<file path="src/rtl/mem_port_arbiter.sv">
// Round-robin arbiter sharing one single-port RAM between NUM_REQ requesters, with lock bursts.
// Grant is combinational (0-cycle); read data returns tagged one cycle later; freeze stalls all grants.
module mem_port_arbiter #(
  parameter int NUM_REQ   = 3,
  parameter int ADDR_W    = 5,
  parameter int DATA_W    = 8,
  parameter int MAX_BURST = 4
) (
  input  logic                      clock,
  input  logic                      reset,
  input  logic [NUM_REQ-1:0]        req,
  input  logic [NUM_REQ-1:0]        lock,
  input  logic [NUM_REQ-1:0]        we,
  input  logic [NUM_REQ*ADDR_W-1:0] addr,
  input  logic [NUM_REQ*DATA_W-1:0] wdata,
  input  logic                      freeze,
  output logic [NUM_REQ-1:0]        gnt,
  output logic [NUM_REQ-1:0]        rvalid,
  output logic [DATA_W-1:0]         rdata,
  output logic                      mem_we,
  output logic [ADDR_W-1:0]         mem_addr,
  output logic [DATA_W-1:0]         mem_wdata,
  input  logic [DATA_W-1:0]         mem_rdata,
  output logic                      busy
);

  localparam int PTR_W = $clog2(NUM_REQ);
  localparam int CNT_W = $clog2(MAX_BURST + 1);

  logic [PTR_W-1:0]   rr_ptr_q, rr_ptr_d;
  logic [PTR_W-1:0]   owner_q, owner_d;
  logic               owner_vld_q, owner_vld_d;
  logic [CNT_W-1:0]   burst_cnt_q, burst_cnt_d;
  logic [NUM_REQ-1:0] rvalid_q, rvalid_d;

  logic               gnt_any;
  logic [PTR_W-1:0]   gnt_idx;
  logic [PTR_W:0]     cand;

  // Grant select; reset is folded in so the RAM sees no access while reset is held.
  always_comb begin
    gnt_any = 1'b0;
    gnt_idx = '0;
    cand    = '0;
    if (reset && !freeze) begin
      if (owner_vld_q && req[owner_q] && lock[owner_q] &&
          (burst_cnt_q < CNT_W'(MAX_BURST))) begin
        gnt_any = 1'b1;
        gnt_idx = owner_q;
      end else begin
        for (int i = 0; i < NUM_REQ; i++) begin
          cand = {1'b0, rr_ptr_q} + (PTR_W+1)'(i);
          if (cand >= (PTR_W+1)'(NUM_REQ)) begin
            cand = cand - (PTR_W+1)'(NUM_REQ);
          end
          if (!gnt_any && req[cand[PTR_W-1:0]]) begin
            gnt_any = 1'b1;
            gnt_idx = cand[PTR_W-1:0];
          end
        end
      end
    end
  end

  always_comb begin
    gnt       = '0;
    mem_we    = 1'b0;
    mem_addr  = '0;
    mem_wdata = '0;
    if (gnt_any) begin
      gnt       = NUM_REQ'(1) << gnt_idx;
      mem_we    = we[gnt_idx];
      mem_addr  = addr[gnt_idx*ADDR_W +: ADDR_W];
      mem_wdata = wdata[gnt_idx*DATA_W +: DATA_W];
    end
  end

  assign busy   = gnt_any;
  assign rvalid = rvalid_q;
  assign rdata  = mem_rdata;

  // Pointer always moves past the granted requester, so a forced rotation
  // naturally resumes from owner+1.
  always_comb begin
    rr_ptr_d    = rr_ptr_q;
    owner_d     = owner_q;
    owner_vld_d = owner_vld_q;
    burst_cnt_d = burst_cnt_q;
    rvalid_d    = '0;
    if (gnt_any) begin
      rr_ptr_d = (gnt_idx == PTR_W'(NUM_REQ - 1)) ? '0 : gnt_idx + PTR_W'(1);
      if (owner_vld_q && (owner_q == gnt_idx)) begin
        burst_cnt_d = (burst_cnt_q == CNT_W'(MAX_BURST)) ? burst_cnt_q
                                                          : burst_cnt_q + CNT_W'(1);
      end else begin
        burst_cnt_d = CNT_W'(1);
      end
      owner_vld_d = lock[gnt_idx];
      owner_d     = gnt_idx;
      if (!we[gnt_idx]) begin
        rvalid_d = gnt;
      end
    end
  end

  always_ff @(posedge clock or negedge reset) begin
    if (!reset) begin
      rr_ptr_q    <= '0;
      owner_q     <= '0;
      owner_vld_q <= 1'b0;
      burst_cnt_q <= '0;
      rvalid_q    <= '0;
    end else begin
      rr_ptr_q    <= rr_ptr_d;
      owner_q     <= owner_d;
      owner_vld_q <= owner_vld_d;
      burst_cnt_q <= burst_cnt_d;
      rvalid_q    <= rvalid_d;
    end
  end

endmodule
</file>
<file path="config.mk">
export PLATFORM = asap7
export DESIGN_NAME = mem_port_arbiter
export DESIGN_NICKNAME = d
export VERILOG_FILES = /design/src/rtl/mem_port_arbiter.sv
export SDC_FILE = /design/constraint.sdc
export NUM_CORES = 1
export LEC_CHECK = 0
export CAP_MARGIN = 20
export CORE_AREA = 0.5 0.5 7.6 6.4
export CORNER = WC
export DETAILED_ROUTE_END_ITERATION = 6
export DIE_AREA = 0 0 8.1 6.9
export DONT_BUFFER_PORTS = 1
export PLACE_DENSITY_LB_ADDON = 0.12
export SLEW_MARGIN = 20
export SYNTH_ARGS = -nofsm -noshare
export SYNTH_HDL_FRONTEND = slang
export SYNTH_SLANG_ARGS = --single-unit
</file>
<file path="constraint.sdc">
# times in ps, capacitances in fF
create_clock -name clock -period 1235 [get_ports clock]
set_clock_uncertainty 20 [all_clocks]
set_input_delay 0 -clock clock [delete_from_list [all_inputs] [get_ports clock]]
set_output_delay 0 -clock clock [all_outputs]
set_load 10 [all_outputs]
</file>
<file path="asap7_excerpts/config.mk">
# Some lines of asap7/config.mk
# A value set with ?= is a default, which the design's own settings replace.
export DONT_USE_CELLS          = *x1p*_ASAP7* *xp*_ASAP7*
export DONT_USE_CELLS          += SDF* ICG*
export IO_PLACER_H             ?= M4
export IO_PLACER_V             ?= M5
export MIN_ROUTING_LAYER       ?= M2
export MIN_CLK_ROUTING_LAYER   ?= M4
export MAX_ROUTING_LAYER       ?= M7
</file>
<file path="asap7_excerpts/tech.lef">
# Some lines of asap7/lef/asap7_tech_1x_201209.lef
LAYER M1
  TYPE ROUTING ;
  DIRECTION VERTICAL ;
  PITCH 0.036 ;
  WIDTH 0.018 ;
END M1
LAYER M2
  TYPE ROUTING ;
  DIRECTION HORIZONTAL ;
  WIDTH 0.018 ;
  PITCH 0.045 0.036 ;
END M2
LAYER M3
  TYPE ROUTING ;
  DIRECTION VERTICAL ;
  PITCH 0.036 ;
  WIDTH 0.018 ;
END M3
LAYER M4
  TYPE ROUTING ;
  DIRECTION HORIZONTAL ;
  PITCH 0.048 ;
  WIDTH 0.024 ;
END M4
LAYER M5
  TYPE ROUTING ;
  DIRECTION VERTICAL ;
  PITCH 0.048 ;
  WIDTH 0.024 ;
END M5
LAYER M6
  TYPE ROUTING ;
  DIRECTION HORIZONTAL ;
  PITCH 0.064 ;
  WIDTH 0.032 ;
END M6
LAYER M7
  TYPE ROUTING ;
  DIRECTION VERTICAL ;
  PITCH 0.064 ;
  WIDTH 0.032 ;
  TYPE ROUTING ;
  DIRECTION VERTICAL ;
END M7
# Some lines of asap7/lef/asap7sc7p5t_28_R_1x_220121a.lef
SITE asap7sc7p5t
  CLASS CORE ;
  SIZE 0.054 BY 0.270 ;
END asap7sc7p5t
</file>
<file path="asap7_excerpts/setRC.tcl">
# Some lines of asap7/setRC.tcl
# kohm/um and fF/um, for estimates until the routed wires are extracted.
set_layer_rc -layer M2 -resistance 4.62311E-02 -capacitance 1.84542E-01
set_layer_rc -layer M3 -resistance 3.63251E-02 -capacitance 1.53955E-01
set_layer_rc -layer M4 -resistance 2.03083E-02 -capacitance 1.89434E-01
set_layer_rc -layer M5 -resistance 1.93005E-02 -capacitance 1.71593E-01
set_layer_rc -layer M6 -resistance 1.18619E-02 -capacitance 1.76146E-01
set_layer_rc -layer M7 -resistance 1.25311E-02 -capacitance 1.47030E-01
set_wire_rc -signal -resistance 3.23151E-02 -capacitance 1.73323E-01
set_wire_rc -clock -resistance 5.13971E-02 -capacitance 1.44549E-01
</file>
<file path="asap7_excerpts/cells.lib">
/* Excerpt of the cell library that the flow read, with its values unchanged. It holds, for a
   selection of cell families, the type with the most instances after synthesis of run 1. It also
   covers part of the worst setup path after layout of run 1. Some of that path's arcs have their
   delay table, in full. The other tables are samples, cut to their first index points. Units and
   nominal conditions, the same in each file, are given once. Everything else is left out. */
/* asap7/lib/NLDM/asap7sc7p5t_AO_RVT_SS_nldm_211120.lib.gz */
library (asap7sc7p5t_AO_RVT_SS_nldm_211120) {
  delay_model : table_lookup;
  capacitive_load_unit (1,ff);
  leakage_power_unit : "1pW";
  time_unit : "1ps";
  voltage_unit : "1V";
  nom_temperature : 100;
  nom_voltage : 0.63;
  operating_conditions (PVT_0P63V_100C) {
    process : 1;
    temperature : 100;
    voltage : 0.63;
  }
  lu_table_template (delay_template_7x7_x1) {
    variable_1 : input_net_transition;
    variable_2 : total_output_net_capacitance;
  }
  cell (AO21x1_ASAP7_75t_R) {
    area : 0.08748;
    leakage_power () {
      value : 1595.57;
    }
    pin (Y) {
      direction : output;
      function : "(A1 * A2) + (B)";
    }
    pin (A1) {
      direction : input;
      capacitance : 0.514506;
    }
    pin (A2) {
      direction : input;
      capacitance : 0.528252;
    }
    pin (B) {
      direction : input;
      capacitance : 0.529141;
    }
  }
  cell (AOI21x1_ASAP7_75t_R) {
    area : 0.11664;
    pin (Y) {
      direction : output;
      function : "(!A1 * !B) + (!A2 * !B)";
      timing () {
        related_pin : "A2";
        timing_sense : negative_unate;
        timing_type : combinational;
        cell_rise (delay_template_7x7_x1) {
          index_1 ("5, 10, 20, 40, 80, 160, 320");
          index_2 ("0.36, 0.72, 1.44, 2.88, 5.76, 11.52, 23.04");
          values ( \
            "12.5109, 14.838, 19.4455, 28.5967, 46.8341, 83.2848, 156.095", \
            "13.9075, 16.2542, 20.8773, 30.0598, 48.3105, 84.7338, 157.555", \
            "16.424, 18.8221, 23.4439, 32.6812, 50.951, 87.3792, 160.26", \
            "19.9613, 22.8421, 28.1972, 37.7186, 55.9967, 92.5412, 165.263", \
            "24.6821, 28.2825, 34.9589, 46.445, 66.3129, 102.806, 175.137", \
            "30.551, 35.4307, 43.721, 58.2718, 82.5245, 122.307, 196.061", \
            "38.846, 44.9548, 55.9164, 74.4732, 104.993, 154.73, 236.706" \
          );
        }
      }
    }
    pin (A1) {
      direction : input;
      capacitance : 1.02945;
    }
    pin (A2) {
      direction : input;
      capacitance : 0.885352;
    }
    pin (B) {
      direction : input;
      capacitance : 1.06635;
    }
  }
}
/* asap7/lib/NLDM/asap7sc7p5t_INVBUF_RVT_SS_nldm_220122.lib.gz */
library (asap7sc7p5t_INVBUF_RVT_SS_nldm_211120) {
  lu_table_template (delay_template_7x7_x1) {
    variable_1 : input_net_transition;
    variable_2 : total_output_net_capacitance;
  }
  cell (BUFx2_ASAP7_75t_R) {
    area : 0.0729;
    leakage_power () {
      value : 1885.9;
    }
    pin (Y) {
      direction : output;
      function : "A";
    }
    pin (A) {
      direction : input;
      capacitance : 0.5065;
    }
  }
  cell (INVx1_ASAP7_75t_R) {
    area : 0.04374;
    leakage_power () {
      value : 707.158;
    }
    pin (Y) {
      direction : output;
      function : "!A";
    }
    pin (A) {
      direction : input;
      capacitance : 0.578766;
    }
  }
  cell (INVx2_ASAP7_75t_R) {
    area : 0.05832;
    pin (Y) {
      direction : output;
      function : "!A";
      timing () {
        related_pin : "A";
        timing_sense : negative_unate;
        timing_type : combinational;
        cell_fall (delay_template_7x7_x1) {
          index_1 ("5, 10, 20, 40, 80, 160, 320");
          index_2 ("1.44, 2.88, 5.76, 11.52, 23.04, 46.08, 92.16");
          values ( \
            "7.64839, 11.1772, 18.1694, 32.1173, 59.9632, 115.725, 227.122", \
            "9.46342, 13.0007, 20.0403, 33.9318, 61.8148, 117.44, 228.859", \
            "12.669, 16.7959, 23.8112, 37.7325, 65.6073, 121.241, 232.515", \
            "17.0873, 22.8326, 31.5101, 45.5291, 73.4547, 129.268, 240.304", \
            "23.0666, 31.2309, 43.3065, 60.842, 88.9141, 143.928, 254.577", \
            "31.041, 42.288, 59.2652, 84.1483, 119.386, 175.811, 286.956", \
            "41.5641, 57.5085, 81.2322, 115.708, 165.692, 236.708, 349.171" \
          );
        }
      }
    }
    pin (A) {
      direction : input;
      capacitance : 1.10936;
    }
  }
}
/* asap7/lib/NLDM/asap7sc7p5t_SEQ_RVT_SS_nldm_220123.lib */
library (asap7sc7p5t_SEQ_RVT_SS_nldm_220123) {
  power_lut_template (passive_power_template_7x1) {
    variable_1 : input_transition_time;
  }
  cell (DFFASRHQNx1_ASAP7_75t_R) {
    area : 0.37908;
    leakage_power () {
      value : 4004.39;
    }
    pin (QN) {
      direction : output;
      function : "IQN";
    }
    pin (CLK) {
      direction : input;
      capacitance : 0.433982;
      internal_power () {
        when : "(!D * !RESETN * !SETN * !QN)";
        rise_power (passive_power_template_7x1) {
          index_1 ("5, 10");
          values ( \
            "0.212268, 0.210696" \
          );
        }
      }
    }
    pin (D) {
      direction : input;
      capacitance : 0.527811;
    }
    pin (RESETN) {
      direction : input;
      capacitance : 0.704025;
    }
    pin (SETN) {
      direction : input;
      capacitance : 1.02641;
    }
    ff (IQN,IQNN) {
      clear : "!SETN";
      clocked_on : "CLK";
      next_state : "!D";
      preset : "!RESETN";
    }
  }
}
/* asap7/lib/NLDM/asap7sc7p5t_SIMPLE_RVT_SS_nldm_211120.lib.gz */
library (asap7sc7p5t_SIMPLE_RVT_SS_nldm_211120) {
  lu_table_template (delay_template_7x7_x1) {
    variable_1 : input_net_transition;
    variable_2 : total_output_net_capacitance;
  }
  cell (AND3x1_ASAP7_75t_R) {
    area : 0.08748;
    leakage_power () {
      value : 1507.8;
    }
    pin (Y) {
      direction : output;
      function : "(A * B * C)";
    }
    pin (A) {
      direction : input;
      capacitance : 0.548668;
    }
    pin (B) {
      direction : input;
      capacitance : 0.511133;
    }
    pin (C) {
      direction : input;
      capacitance : 0.510343;
    }
  }
  cell (OR4x1_ASAP7_75t_R) {
    area : 0.10206;
    pin (Y) {
      direction : output;
      function : "(A) + (B) + (C) + (D)";
      timing () {
        related_pin : "C";
        timing_sense : positive_unate;
        timing_type : combinational;
        cell_fall (delay_template_7x7_x1) {
          index_1 ("5, 10, 20, 40, 80, 160, 320");
          index_2 ("0.72, 1.44, 2.88, 5.76, 11.52, 23.04, 46.08");
          values ( \
            "55.8305, 62.1563, 72.2673, 88.9718, 118.536, 174.891, 286.385", \
            "56.8317, 63.1459, 73.2411, 89.9646, 119.531, 175.885, 287.384", \
            "58.7006, 65.0076, 75.1061, 91.827, 121.428, 177.756, 289.253", \
            "62.1578, 68.4598, 78.5703, 95.2756, 124.853, 181.19, 292.716", \
            "68.5641, 74.97, 85.1382, 101.969, 131.607, 187.915, 299.43", \
            "77.4539, 84.1589, 94.863, 112.248, 142.525, 199.155, 310.546", \
            "92.0786, 99.2649, 110.555, 128.498, 159.276, 216.44, 328.729" \
          );
        }
      }
    }
    pin (A) {
      direction : input;
      capacitance : 0.553988;
    }
    pin (B) {
      direction : input;
      capacitance : 0.50988;
    }
    pin (C) {
      direction : input;
      capacitance : 0.505853;
    }
    pin (D) {
      direction : input;
      capacitance : 0.524946;
    }
  }
}
</file>
# == After elaboration in Yosys (flattened, before gate mapping) ==
# Index checks and enable logic that the tools add are counted.
# totals
register_bits,11
elab_cells,86
out_inout_bits,29
in_bits,59
# op_classes
addsub,7
reduce_logical,11
n_mux,46
magnitude_cmp,9
n_mul,1
n_eq_ne,4
n_shift,3
# op_table
op,n
$mux W2,15
$shiftx A24 B6 Y8,1
$mux W1,17
$lt A2 B3 Y1 const B,5
$mux W3,5
$shiftx A15 B6 Y5,1
$bmux W1 S2,7
$mux W8,1
$logic_and A1 B1 Y1,7
$ge A3 B2 Y1 const B,2
$sub A2 B2 Y2 const B,3
$mul A2 B3 Y5 const B,1
$mux W5,1
$add A2 B1 Y3 const B,1
$add A2 B2 Y3 const B,1
$add A3 B1 Y3 const B,1
$eq A3 B3 Y1 const B,1
$logic_not A1 Y1,3
$lt A3 B3 Y1 const B,1
$shl A1 B2 Y3 const A,1
$add A2 B1 Y2 const B,1
$eq A2 B2 Y1,1
$eq A2 B2 Y1 const B,1
$ge A2 B2 Y1 const B,1
2 further kinds,2

# == Depth between registers and ports, before layout ==
# Gate-level depths: netlist of run 1.
# depth
ltp_word,26
mapped_depth,8
depth_no_buf,7

# == Worst setup path before layout of run 1 ==
# Ideal clock, no wire load.
# synth_path
path_kind,register to output
startpoint,register rr_ptr_q[1]
endpoint,output mem_we
stages_incl_launch_ff,9
t_required_ps,1215.0
arrival_ps,558.0
slack_ps,657.0
n_path_buf,1
cell_sequence,DFFASRHQNx1 AND2x2 AO221x1 AO32x1 BUFx2 NAND2x1 INVx2 AOI21x1 AOI211x1
# synth_via
elab_chain_len,22
word_cells_on_any_way,44
classes_between,5 x add/sub; 3 x order compare; 32 x mux; 4 x reduce/logical
# synth_rtl
item,line,text
start: declaration,30,"logic [PTR_W-1:0] rr_ptr_q, rr_ptr_d;"
start signal: assignment,114,rr_ptr_q <= rr_ptr_d;
$sub A2 B2 Y2 or $ge A2 B2 Y1 (tied branches),"54, 53",
$mux W2,53,if (cand >= (PTR_W+1)'(NUM_REQ)) begin
$mux W2,46,if (owner_vld_q && req[owner_q] && lock[owner_q] &&
$mux W2,45,if (reset && !freeze) begin
$bmux W1 S2,56,if (!gnt_any && req[cand[PTR_W-1:0]]) begin
$mux W1 (not written as such),56,
$mux W1,56,
$mux W1,46,
[... 6 more ...],--,
$logic_not A1 Y1,56,
$logic_and A1 B1 Y1,56,
$mux W2,56,
$mux W2,46,
$mux W2,45,
$bmux W1 S2,72,mem_we = we[gnt_idx];
$mux W1 (not written as such),72,
$mux W1 *,70,if (gnt_any) begin
end: declaration,20,"output logic mem_we,"
# Every way passes the cells marked *; elsewhere a longest branch is shown, timed or not. The select of a mux whose other input is x is not followed.

# == Worst setup path in the final report of run 1 ==
# layout_path
startpoint,register owner_q[1]
endpoint,output mem_we
# layout_via
elab_chain_len,10
word_cells_on_any_way,14
classes_between,11 x mux; 3 x reduce/logical
# layout_rtl
item,line,text
start: declaration,31,"logic [PTR_W-1:0] owner_q, owner_d;"
start signal: assignment,115,owner_q <= owner_d;
$bmux W1 S2,46,
$mux W1 (not written as such),46,
$logic_and A1 B1 Y1 (3 in a row),46,
$mux W2,46,
$mux W2,45,
$bmux W1 S2,72,
$mux W1 (not written as such),72,
$mux W1 *,70,
# Marked as above.

# == Use of the excerpt's cells after synthesis of run 1 ==
# synth_cells_by_type
lib_cell,n,area_um2
AO21x1,21,1.837
AND3x1,18,1.575
INVx1,16,0.700
BUFx2,12,0.875
DFFASRHQNx1,10,3.791
AOI21x1,6,0.700
OR4x1,2,0.204
INVx2,2,0.117
types not in the excerpt (18),56,6.619
all cells,143,16.417

# == Slew, load and delay along the final worst setup path of run 1 ==
# Extracted parasitics: loads include the wires, and delays are computed at the effective capacitance, not at the whole load.
# layout_path_start
path_kind,register to output
launch_clk_at_ps,59.3
# layout_arcs
lib_cell,pins,edges,wire_delay_in_ps,input_transition_ps,load_fF,arc_delay_ps
DFFASRHQNx1,CLK->QN,rise->fall,0.0,32.6,4.56,125.6
INVx1,A->Y,fall->rise,0.4,79.4,3.90,56.8
AOI221x1,C->Y,rise->fall,0.3,73.8,1.24,40.3
OR4x1,C->Y,fall->fall,0.1,50.6,10.72,121.4
NAND2x1,B->Y,fall->rise,1.4,127.2,13.16,137.3
INVx2,A->Y,rise->fall,2.5,215.6,12.36,97.0
AOI21x1,A2->Y,fall->rise,1.0,114.1,0.99,34.1
AOI211x1,A2->Y,rise->fall,0.1,48.6,10.27,118.6
# layout_path_end
arrival_ps,797.5
t_required_ps,1215.0
slack_ps,417.5

==> results of run 1 <==
==> synth_stat cells <==
| library cell | instances | share of area (%) |
|---|---|---|
| OA21x2_ASAP7_75t_R | 3 | 1.9 |
| AO22x1_ASAP7_75t_R | 15 | 12 |
| DFFASRHQNx1_ASAP7_75t_R | 10 | 23 |
| BUFx3_ASAP7_75t_R | 2 | 1.1 |
| NOR2x1_ASAP7_75t_R | 4 | 2.1 |
| OAI21x1_ASAP7_75t_R | 1 | 0.71 |
| AND3x1_ASAP7_75t_R | 18 | 9.6 |
| AOI221x1_ASAP7_75t_R | 2 | 2.5 |
| OR2x2_ASAP7_75t_R | 1 | 0.53 |
| AND2x2_ASAP7_75t_R | 8 | 4.3 |
| AOI21x1_ASAP7_75t_R | 6 | 4.3 |
| INVx1_ASAP7_75t_R | 16 | 4.3 |
| AO221x1_ASAP7_75t_R | 3 | 2.7 |
| TIEHIx1_ASAP7_75t_R | 1 | 0.27 |
| AO21x1_ASAP7_75t_R | 21 | 11 |
| AO32x1_ASAP7_75t_R | 1 | 0.71 |
| NOR3x1_ASAP7_75t_R | 2 | 2.0 |
| AOI211x1_ASAP7_75t_R | 2 | 2.1 |
| AOI22x1_ASAP7_75t_R | 1 | 0.89 |
| OA31x2_ASAP7_75t_R | 1 | 1.3 |
| OA211x2_ASAP7_75t_R | 3 | 2.1 |
| OR4x1_ASAP7_75t_R | 2 | 1.2 |
| OR3x1_ASAP7_75t_R | 4 | 2.1 |
| BUFx2_ASAP7_75t_R | 12 | 5.3 |
| NAND2x1_ASAP7_75t_R | 2 | 1.1 |
| INVx2_ASAP7_75t_R | 2 | 0.71 |
==> where the power goes <==
group	leakage [nW]	internal, mW	switching [mW]
Combinational	164	0.0139	0.0250
Clock	6.13	0.00406	0.00283
Sequential	21.8	0.0100	0.00326
==> repair_timing <==
item	CTS	global route
hold endpoints to repair	28	0
gates resized for setup	0	0
hold buffers	32	0
==> how the worst max path moves through the flow <==
stage | start | endpoint | slack, ps
floorplan | rr_ptr_q[1]$_DFFE_PN0P_ | mem_we | 657
global placement | rr_ptr_q[1]$_DFFE_PN0P_ | mem_we | 510
detailed placement | owner_q[1]$_DFFE_PN0P_ | mem_we | 494
CTS | owner_q[1]$_DFFE_PN0P_ | mem_we | 420
global route | rr_ptr_q[1]$_DFFE_PN0P_ | mem_we | 389
finish | owner_q[1]$_DFFE_PN0P_ | mem_we | 417
==> kinds of logic after synthesis <==
kind of cell,after synthesis
DFF,10
buffers and inverters,32
other,1
and+or+nand+nor,41
AOI/OAI and AO/OA,59
==> per-layer routing <==
layer	vias up	wire length, um	GRT usage (%)
M7	-	0	0
M6	0	0	0
M5	0	34	3.33
M4	53	54	5.82
M3	145	191	18.3
M2	790	140	18.4
M1	570	-	-
==> flip-flops by register name, indices dropped and copies added, names as in the netlist <==
signal	flops
owner_vld_q	1
rvalid	3
owner_q	1
burst_cnt_q	3
rr_ptr_q	2
==> metrics by stage <==
step	util, %	setup slack, ps
finish	49.7	417
global route	49.7	389
CTS	49.7	420
detailed placement	42.9	494
global placement	42.9	510
floorplan	-	657
==> layout make-up <==
cell class	instances	area share, %
sequential	10	19.2
clock buffer	4	1.99
timing repair buffer	33	12.2
inverter	18	4.13
multi-input combinational	100	54.2
tap	42	6.19
tie	10	2.21
==> tightest hold or removal path, delay by kind of cell <==
| kind | cells | cell delay [ps] |
|---|---|---|
| AO/OA/AOI/OAI | 2 | 48 |
| AND/OR/NAND/NOR | 1 | 35 |
| buffers and inverters | 1 | 24 |
==> results.yml, run 1 <==
status:
  run_status: "complete, no violations"
cells_and_area:
  finish.net_count: 235
  seq_area_um2: 3.79
  final.fill_count: 222
  post_route_cells_drive_above_1_share_pct: 31.4
  final_common_cell: "BUFx2_ASAP7_75t_R"
  layout.cells.non_filler: 217
  multi_input_area_um2: 10.7
  diodes_inserted: 0
  finalInstanceArea_um2: 19.8
  area.growth.synth_to_final_pct: 20.5
  mostFrequentLayoutCells: "36 x BUFx2_ASAP7_75t_R, 21 x AO21x1_ASAP7_75t_R, 18 x AND3x1_ASAP7_75t_R, 16 x INVx1_ASAP7_75t_R, 15 x AO22x1_ASAP7_75t_R"
sta:
  hold_violations: 0
  holdWs_ps: 1.16
  number_of_pins_with_negative_max_slew_slack_in_the_final_report: 0
  achievable-frequency_mhz: 1220
  timing.max_slew.rel_slack_pct: 26.0
  final.setup.tns_ps: 0
  worstMarginPinSlew_ps: 237
  final.period_utilization_pct: 66.2
  rsz_0062_raised_after_global_routing: "false"
  setup_viol: 0
  layout_min_cycle_time_ps: 818
placed_design:
  placedCellCount: 181
  placed_cell_area_um2: 17.1
  place.port_buffers: 0
  place.detailed.hpwl_um: 296
  place.gp.congestion: 0.562
pwr:
  cellPowerDensity_nw_per_um2: 3000
  fin_total_pwr_mw: 0.0593
  max_vdd_drop_v: 0.000771
  total_leakage_power_nw: 192
synth:
  post_synth_inst_count: 143
  ys_seq_elements: 10
  synth.yosys.seq_area_share_pct: 23.1
  netlist_area_um2: 16.4
  synth.avg_cell_area_um2: 0.115
  synth.distinct_cells: 26
  compound_cell_area_share_of_the_yosys_netlist_pct: 42.4
  synth-xor-area-share_pct: 0
  synth_comb_area_leader: "compound AO/OA/AOI/OAI gates"
  yosys.area_share.adder_pct: 0
  synthSimpleGateAreaFrac_pct: 22.9
  yosys_warns: 1
global_routing:
  grt_start_max_net_pins: 20
  grt_overflow: 0
  grt_pass1_vias: 1571
  grt_use_total_pct: 9.31
  grt_first_pass_wirelength_um: 669
route:
  vias: 1558
  final_wirelength_um: 420
  drt_iter0_markers: 29
  drt_first_pass_iters: 4
  route.detailed.wl_per_inst_um: 1.94
  detail-route-antenna-nets: 0
  drcViolationCount: 0
  detail_route.vias_per_cell: 7.18
clocking:
  cts_buffers: 3
  cts_sinks: 10
  htreeDepth: 1
  cts_tree: "built"
  path_clk_slew_ps: 33
  cts.root.buffer_cell: "BUFx2_ASAP7_75t_R"
  cts_setup_buffers: 0
  cts_max_path_buffers: 2
  clock_latency_ps: 60
worst_setup_path:
  timing.critical_path.cells: "INVx1, AOI221x1, OR4x1, NAND2x1, INVx2, AOI21x1, AOI211x1"
  startpoint_type: "register"
  r2r-start: "owner_q[1]$_DFFE_PN0P_"
  cp_slowest_cell: "NAND2x1_ASAP7_75t_R"
  crit_type: "reg -> out"
  critPathMaxStageDelay_ps: 137
  wp_data_required_ps: 1215
  crit_cells: 7
  critical_path_arrival_ps: 798
  critical_path.max_fanout: 19
  worst-r2r-cell-count: 8
  path_buf_inv: 2
  crit-reg2reg-capture: "owner_vld_q$_DFFE_PN0P_"
  cp_top_family: "simple AND/OR/NAND/NOR gates"
  reg2reg_setup_slack_ps: 571
  critical_path.endpoint_type: "primary output"
run:
  cap_violations: 0
min_path:
  hold-path-endpoint: "burst_cnt_q[0]$_DFFE_PN0P_"
  holdPathStages: 4
  hold_path.class: "in -> reg"
  timing.hold.worst.start: "req[2]"
die:
  boundaryPins: 88
  die_area_um2: 55.9
  fp.coreArea_um2: 39.8
  floorplan.die.width_um: 8.10
  start_util_pct: 41.2
  dieHeight_um: 6.90
  placementRows: 21
No activity file was read; power rests on OpenSTA's default activity.
==> run 2, diff against run 1 <==
- ABC_AREA: unset -> 1
- CORE_AREA: 0.5 0.5 7.6 6.4 -> 0.5 0.5 8.1 6.8
- DIE_AREA: 0 0 8.1 6.9 -> 0 0 8.6 7.3
- clock period: 1235 -> 670 ps (I/O delays scaled with it)
==> run 2 against run 1 <==
Effect of this change:
- cell area is 18% higher
- first-iteration DRC count is 100% lower
- utilization is 0.20 points higher
- synthesized area is 14% higher
- worst setup slack worse by 390 ps
- critical path type unchanged
- largest power group unchanged
==> results.yml, run 2 <==
status:
  run_status: "complete, no violations"
cells_and_area:
  post_route_cells_drive_above_1_share_pct: 43.8
  mostFrequentLayoutCells: "31 x BUFx2_ASAP7_75t_R, 19 x AO21x1_ASAP7_75t_R, 17 x AND2x2_ASAP7_75t_R, 16 x INVx1_ASAP7_75t_R, 15 x BUFx6f_ASAP7_75t_R"
  final.fill_count: 256
  finalInstanceArea_um2: 23.4
  seq_area_um2: 3.79
  multi_input_area_um2: 12.1
  area.growth.synth_to_final_pct: 25.6
  finish.net_count: 262
  diodes_inserted: 0
  final_common_cell: "BUFx2_ASAP7_75t_R"
clocking:
  cts_tree: "built"
  cts_max_path_buffers: 2
  cts.root.buffer_cell: "BUFx2_ASAP7_75t_R"
  cts_buffers: 3
  path_clk_slew_ps: 29
  htreeDepth: 1
  cts_sinks: 10
  clock_latency_ps: 58
synth:
  yosysTopAreaCell: "DFFASRHQNx1_ASAP7_75t_R"
  synth.distinct_cells: 29
  synth-async-reset-ratio_pct: 100
  post-synth-top-area-fraction_pct: 20.3
  synthFlopType: "DFFASRHQNx1_ASAP7_75t_R"
  netlist_area_um2: 18.6
  synth.yosys.seq_area_share_pct: 20.3
  ys_seq_elements: 10
  post_synth_inst_count: 160
  synth.avg_cell_area_um2: 0.117
  most_frequent_cell_after_synthesis: "AO21x1_ASAP7_75t_R"
  yosys-top-cells-count: "19 x AO21x1_ASAP7_75t_R, 17 x AND2x2_ASAP7_75t_R, 16 x INVx1_ASAP7_75t_R, 13 x AO22x1_ASAP7_75t_R, 12 x BUFx2_ASAP7_75t_R"
  yosys_warns: 1
  synth_area_leaders: "DFFASRHQNx1_ASAP7_75t_R 20%, AO22x1_ASAP7_75t_R 9.1%, AO21x1_ASAP7_75t_R 8.9%, AND2x2_ASAP7_75t_R 8.0%, NAND2x1_ASAP7_75t_R 5.2%"
die:
  placementRows: 23
  dieHeight_um: 7.30
  floorplan.die.width_um: 8.60
  fp.coreArea_um2: 46.9
  start_util_pct: 39.7
  boundaryPins: 88
  die_area_um2: 62.8
worst_setup_path:
  critPathMaxStageDelay_ps: 89
  critical_path_arrival_ps: 621
  timing.critical_path.cells: "BUFx3, INVx11, OA21x2, NOR2x2, NAND2x2, OA21x2, OAI21x1, BUFx2, AO21x1, AO21x1, NAND2x1, NOR2x1, BUFx6f"
  critical_path.max_fanout: 11
  wp_data_required_ps: 650
  crit_type: "reg -> out"
  cp_slowest_cell: "DFFASRHQNx1_ASAP7_75t_R"
  critical_path.endpoint_type: "primary output"
  startpoint_type: "register"
placed_design:
  place.port_buffers: 0
  place.gp.congestion: 0.522
  place.detailed.hpwl_um: 332
  placed_cell_area_um2: 21.3
route:
  final_wirelength_um: 425
  detail-route-antenna-nets: 0
  drt_iter0_markers: 0
  vias: 1622
  detail_route.vias_per_cell: 6.57
  drcViolationCount: 0
  route.detailed.wl_per_inst_um: 1.72
  drt_first_pass_iters: 1
global_routing:
  grt_overflow: 0
  grt_first_pass_wirelength_um: 662
  grt_start_max_net_pins: 20
  grt_use_total_pct: 8.22
  grt_pass1_vias: 1564
sta:
  final.setup.tns_ps: 0
  number_of_pins_with_negative_max_slew_slack_in_the_final_report: 0
  final.period_utilization_pct: 95.7
  setup_viol: 0
  hold_violations: 0
  timing.max_slew.rel_slack_pct: 31.6
  worstMarginPinSlew_ps: 219
  layout_min_cycle_time_ps: 641
  rsz_0062_raised_after_global_routing: "false"
  achievable-frequency_mhz: 1560
min_path:
  hold_path.class: "in -> reg"
pwr:
  cellPowerDensity_nw_per_um2: 5410
  total_leakage_power_nw: 275
  max_vdd_drop_v: 0.00154
run:
  cap_violations: 0
## run 2: logic make-up (layout without fill, tap and decap cells)
family          Yosys count  in the layout  synth area share [%]
compound gates           52             52                  30.3
other cells               1             10                 0.235
buf+inv                  37             69                  14.7
flops                    10             10                  20.3
xor+xnor                  2              2                  1.72
simple gates             58             58                  32.8
## run 2: final timing paths
kind                                            startpoint                         end  slack (ps)  depth (start not counted)
worst max-delay path               rr_ptr_q[1]$_DFFE_PN0P_                      mem_we          29                         13
worst min register to register  burst_cnt_q[2]$_DFFE_PN0P_  burst_cnt_q[2]$_DFFE_PN0P_          91                          3
worst min-delay path                               lock[1]     owner_vld_q$_DFFE_PN0P_           1                          5
max in group asynchronous                            reset     owner_vld_q$_DFFE_PN0P_         583                          5
worst max register to register     rr_ptr_q[1]$_DFFE_PN0P_     owner_vld_q$_DFFE_PN0P_          46                         14
min in group asynchronous                            reset  burst_cnt_q[0]$_DFFE_PN0P_          21                          5
## run 2: per-stage QoR
stage / hold WS (ps) / setup WS [ps] / instances / utilization (%) / total power, mW
finish: 1.35 / 29.0 / 247 / 49.9 / 0.127
global route: 4.24 / 4.47 / 247 / 49.9 / 0.131
CTS: 0.420 / 12.4 / 246 / 49.6 / 0.126
detailed placement: -48.0 / 74.1 / 219 / 45.4 / 0.112
global placement: -48.0 / 80.4 / 219 / 45.4 / 0.111
floorplan: -48.2 / 103 / 169 / - / 0.105
## run 2: layout make-up
class | instances | share of cell area (%)
timing repair buffer | 44 | 18.4
tie | 10 | 1.87
sequential | 10 | 16.2
multi-input combinational | 112 | 51.5
clock buffer | 3 | 0.933
inverter | 22 | 5.35
tap | 46 | 5.72
## run 2: what timing repair did
action	4_1_cts	5_1_grt
setup endpoints to repair	0	15
hold buffers	24	0
setup buffers	0	1
hold endpoints to repair	22	0
resized for setup	0	1
## run 2: report_power, final
group          internal [mW]  switching (mW)
combinational         0.0381          0.0595
clock                0.00358         0.00459
sequential            0.0171         0.00366
## run 2: worst max-delay path: cells and delay by family (launching register included)
family          cells  cell delay, ps
flops               1              89
buf+inv             4             185
simple gates        4              94
compound gates      5             190
## run 2: layer usage
| metal | global-route usage (%) | vias up | routed length, um |
|---|---|---|---|
| M1 | - | 597 | - |
| M2 | 16.9 | 828 | 153 |
| M3 | 17.2 | 146 | 199 |
| M4 | 3.04 | 51 | 41 |
| M5 | 2.71 | 0 | 31 |
| M6 | 0 | 0 | 0 |
| M7 | 0 | - | 0 |
==> run 3, diff against run 2 <==
- CTS_BUF_LIST: unset -> BUFx16f_ASAP7_75t_R
==> run 3 against run 2 <==
Effect of this change:
- register-to-register slack worse by 14 ps
- combinational power is 2.4% lower
- critical path depth stayed put
- global-route usage is 0.071 points lower
- power is 16% higher
- final cell count is 1.6% lower
- clock power grew to 3.7 times the previous value
- worst setup slack worse by 6.5 ps
- die area stayed put
- sequential power is 3% higher
- worst hold slack better by 1.0 ps
- flip-flop and latch count stayed put
- critical endpoint unchanged
- highest routed layer unchanged
==> results.yml, run 3 (synthesis results as in run 2) <==
global_routing:
  grt_use_total_pct: 8.15
  grt_overflow: 0
  grt_start_max_net_pins: 20
  grt_first_pass_wirelength_um: 654
  grt_pass1_vias: 1539
placed_design:
  placed_cell_area_um2: 21.3
  place.detailed.hpwl_um: 332
  post-place-ws_ps: 74.1
  place.gp.congestion: 0.522
  placedCellCount: 219
  place.port_buffers: 0
min_path:
  holdPathStages: 4
  hold_path.class: "in -> reg"
  timing.hold.worst.start: "we[0]"
  hold-path-endpoint: "rvalid[0]$_DFF_PN0_"
clocking:
  cts_buffers: 3
  clock_latency_ps: 48
  path_clk_slew_ps: 11
  cts_sinks: 10
  cts_tree: "built"
  cts-resized-gates: 0
  cts.root.buffer_cell: "BUFx16f_ASAP7_75t_R"
  htreeDepth: 1
  cts_max_path_buffers: 2
worst_setup_path:
  critical_path.max_fanout: 11
  critical_path.endpoint_type: "primary output"
  crit_type: "reg -> out"
  r2r-start: "rr_ptr_q[1]$_DFFE_PN0P_"
  wp_data_required_ps: 650
  critPathMaxStageDelay_ps: 82
  timing.critical_path.cells: "BUFx2, INVx11, OA21x2, NOR2x2, NAND2x2, OA21x2, OAI21x1, BUFx2, AO21x1, AO21x1, NAND2x1, NOR2x1, BUFx6f"
  cp_startpoint: "rr_ptr_q[1]$_DFFE_PN0P_"
  cp_slowest_cell: "DFFASRHQNx1_ASAP7_75t_R"
  crit-reg2reg-capture: "owner_vld_q$_DFFE_PN0P_"
  startpoint_type: "register"
  worst-r2r-cell-count: 14
  cp_top_family: "buffers and inverters"
  critical_path_arrival_ps: 628
  path_buf_inv: 4
  reg2reg_setup_slack_ps: 32
run:
  cap_violations: 0
sta:
  worstMarginPinSlew_ps: 216
  rsz_0062_raised_after_global_routing: "false"
  achievable-frequency_mhz: 1540
  worst_slack_ps: 22.4
  hold_violations: 0
  setup_viol: 0
  number_of_pins_with_negative_max_slew_slack_in_the_final_report: 0
  layout_min_cycle_time_ps: 648
  final.setup.tns_ps: 0
  final.period_utilization_pct: 96.7
  timing.max_slew.rel_slack_pct: 32.4
route:
  drcViolationCount: 0
  detail_route.vias_per_cell: 6.28
  drt_iter0_markers: 5
  detail-route-antenna-nets: 0
  final_wirelength_um: 415
  vias: 1527
  drt_first_pass_iters: 2
  route.detailed.wl_per_inst_um: 1.71
die:
  fp.coreArea_um2: 46.9
  start_util_pct: 39.7
  placementRows: 23
  die_area_um2: 62.8
  boundaryPins: 88
  floorplan.die.width_um: 8.60
  dieHeight_um: 7.30
cells_and_area:
  final.fill_count: 250
  area.growth.synth_to_final_pct: 27.6
  mostFrequentLayoutCells: "26 x BUFx2_ASAP7_75t_R, 19 x AO21x1_ASAP7_75t_R, 17 x AND2x2_ASAP7_75t_R, 16 x INVx1_ASAP7_75t_R, 14 x BUFx6f_ASAP7_75t_R"
  diodes_inserted: 0
  post_route_cells_drive_above_1_share_pct: 42.6
  final_core_util_pct: 50.7
  final_common_cell: "BUFx2_ASAP7_75t_R"
  finish.net_count: 258
  finalInstanceArea_um2: 23.8
  layout.cells.non_filler: 243
pwr:
  max_vdd_drop_v: 0.00204
  cellPowerDensity_nw_per_um2: 6200
  total_leakage_power_nw: 287
status:
  run_status: "complete, no violations"
==> run 3: changes by cell type in the layout (fill, tap and decap cells not counted) <==
| cell | previous run | this run |
|---|---|---|
| BUFx16f_ASAP7_75t_R | 0 | 3 |
| BUFx3_ASAP7_75t_R | 1 | 0 |
| BUFx6f_ASAP7_75t_R | 15 | 14 |
| BUFx2_ASAP7_75t_R | 31 | 26 |
==> run 3: worst max-delay path by stage <==
stage               depth (start not counted)  slack, ps             endpoint
global placement                           12         80  rvalid[1]$_DFF_PN0_
floorplan                                  11        103          mem_addr[1]
global route                               13        0.7               mem_we
CTS                                        13         23               mem_we
detailed placement                         12         74  rvalid[1]$_DFF_PN0_
finish                                     13         22               mem_we
==> run 3: where the power goes <==
group	internal (mW)	switching (mW)
combinational	0.0368	0.0585
sequential	0.0173	0.00425
clock	0.0241	0.00647
total	0.0781	0.0692
==> run 3: metrics by stage <==
stage / hold slack, ps / total power [mW]
5_1_grt: 2.94 / 0.152
3_5_place_dp: -48.0 / 0.112
4_1_cts: 0.425 / 0.148
3_3_place_gp: -48.0 / 0.111
6_report: 2.39 / 0.148
2_1_floorplan: -48.2 / 0.105
==> run 3: cell type report <==
type	count	area (um2)	share of cell area, %
Tie cell	10	0.437	1.84
Sequential cell	10	3.79	15.9
Inverter	22	1.25	5.27
Multi-Input combinational cell	112	12.1	50.7
Timing Repair Buffer	40	3.94	16.5
Tap cell	46	1.34	5.64
Clock buffer	3	0.962	4.04
==> run 3: layer usage <==
metal,GRT usage (%),vias up,routed length (um)
M4,3.04,51,45
M2,16.7,766,141
M3,16.9,121,198
M7,0,-,0
M1,-,589,-
M6,0,0,0
M5,2.93,0,30
==> run 3: worst min-delay path, stage by stage <==
cell	delay [ps]
AO21x1_ASAP7_75t_R	22
AO21x1_ASAP7_75t_R	22
NAND2x1_ASAP7_75t_R	15
AND2x2_ASAP7_75t_R	30
==> run 3: what timing repair did <==
action | in CTS | in global routing
endpoints found under the hold margin | 22 | 0
hold buffers | 21 | 0
setup buffers | 0 | 0
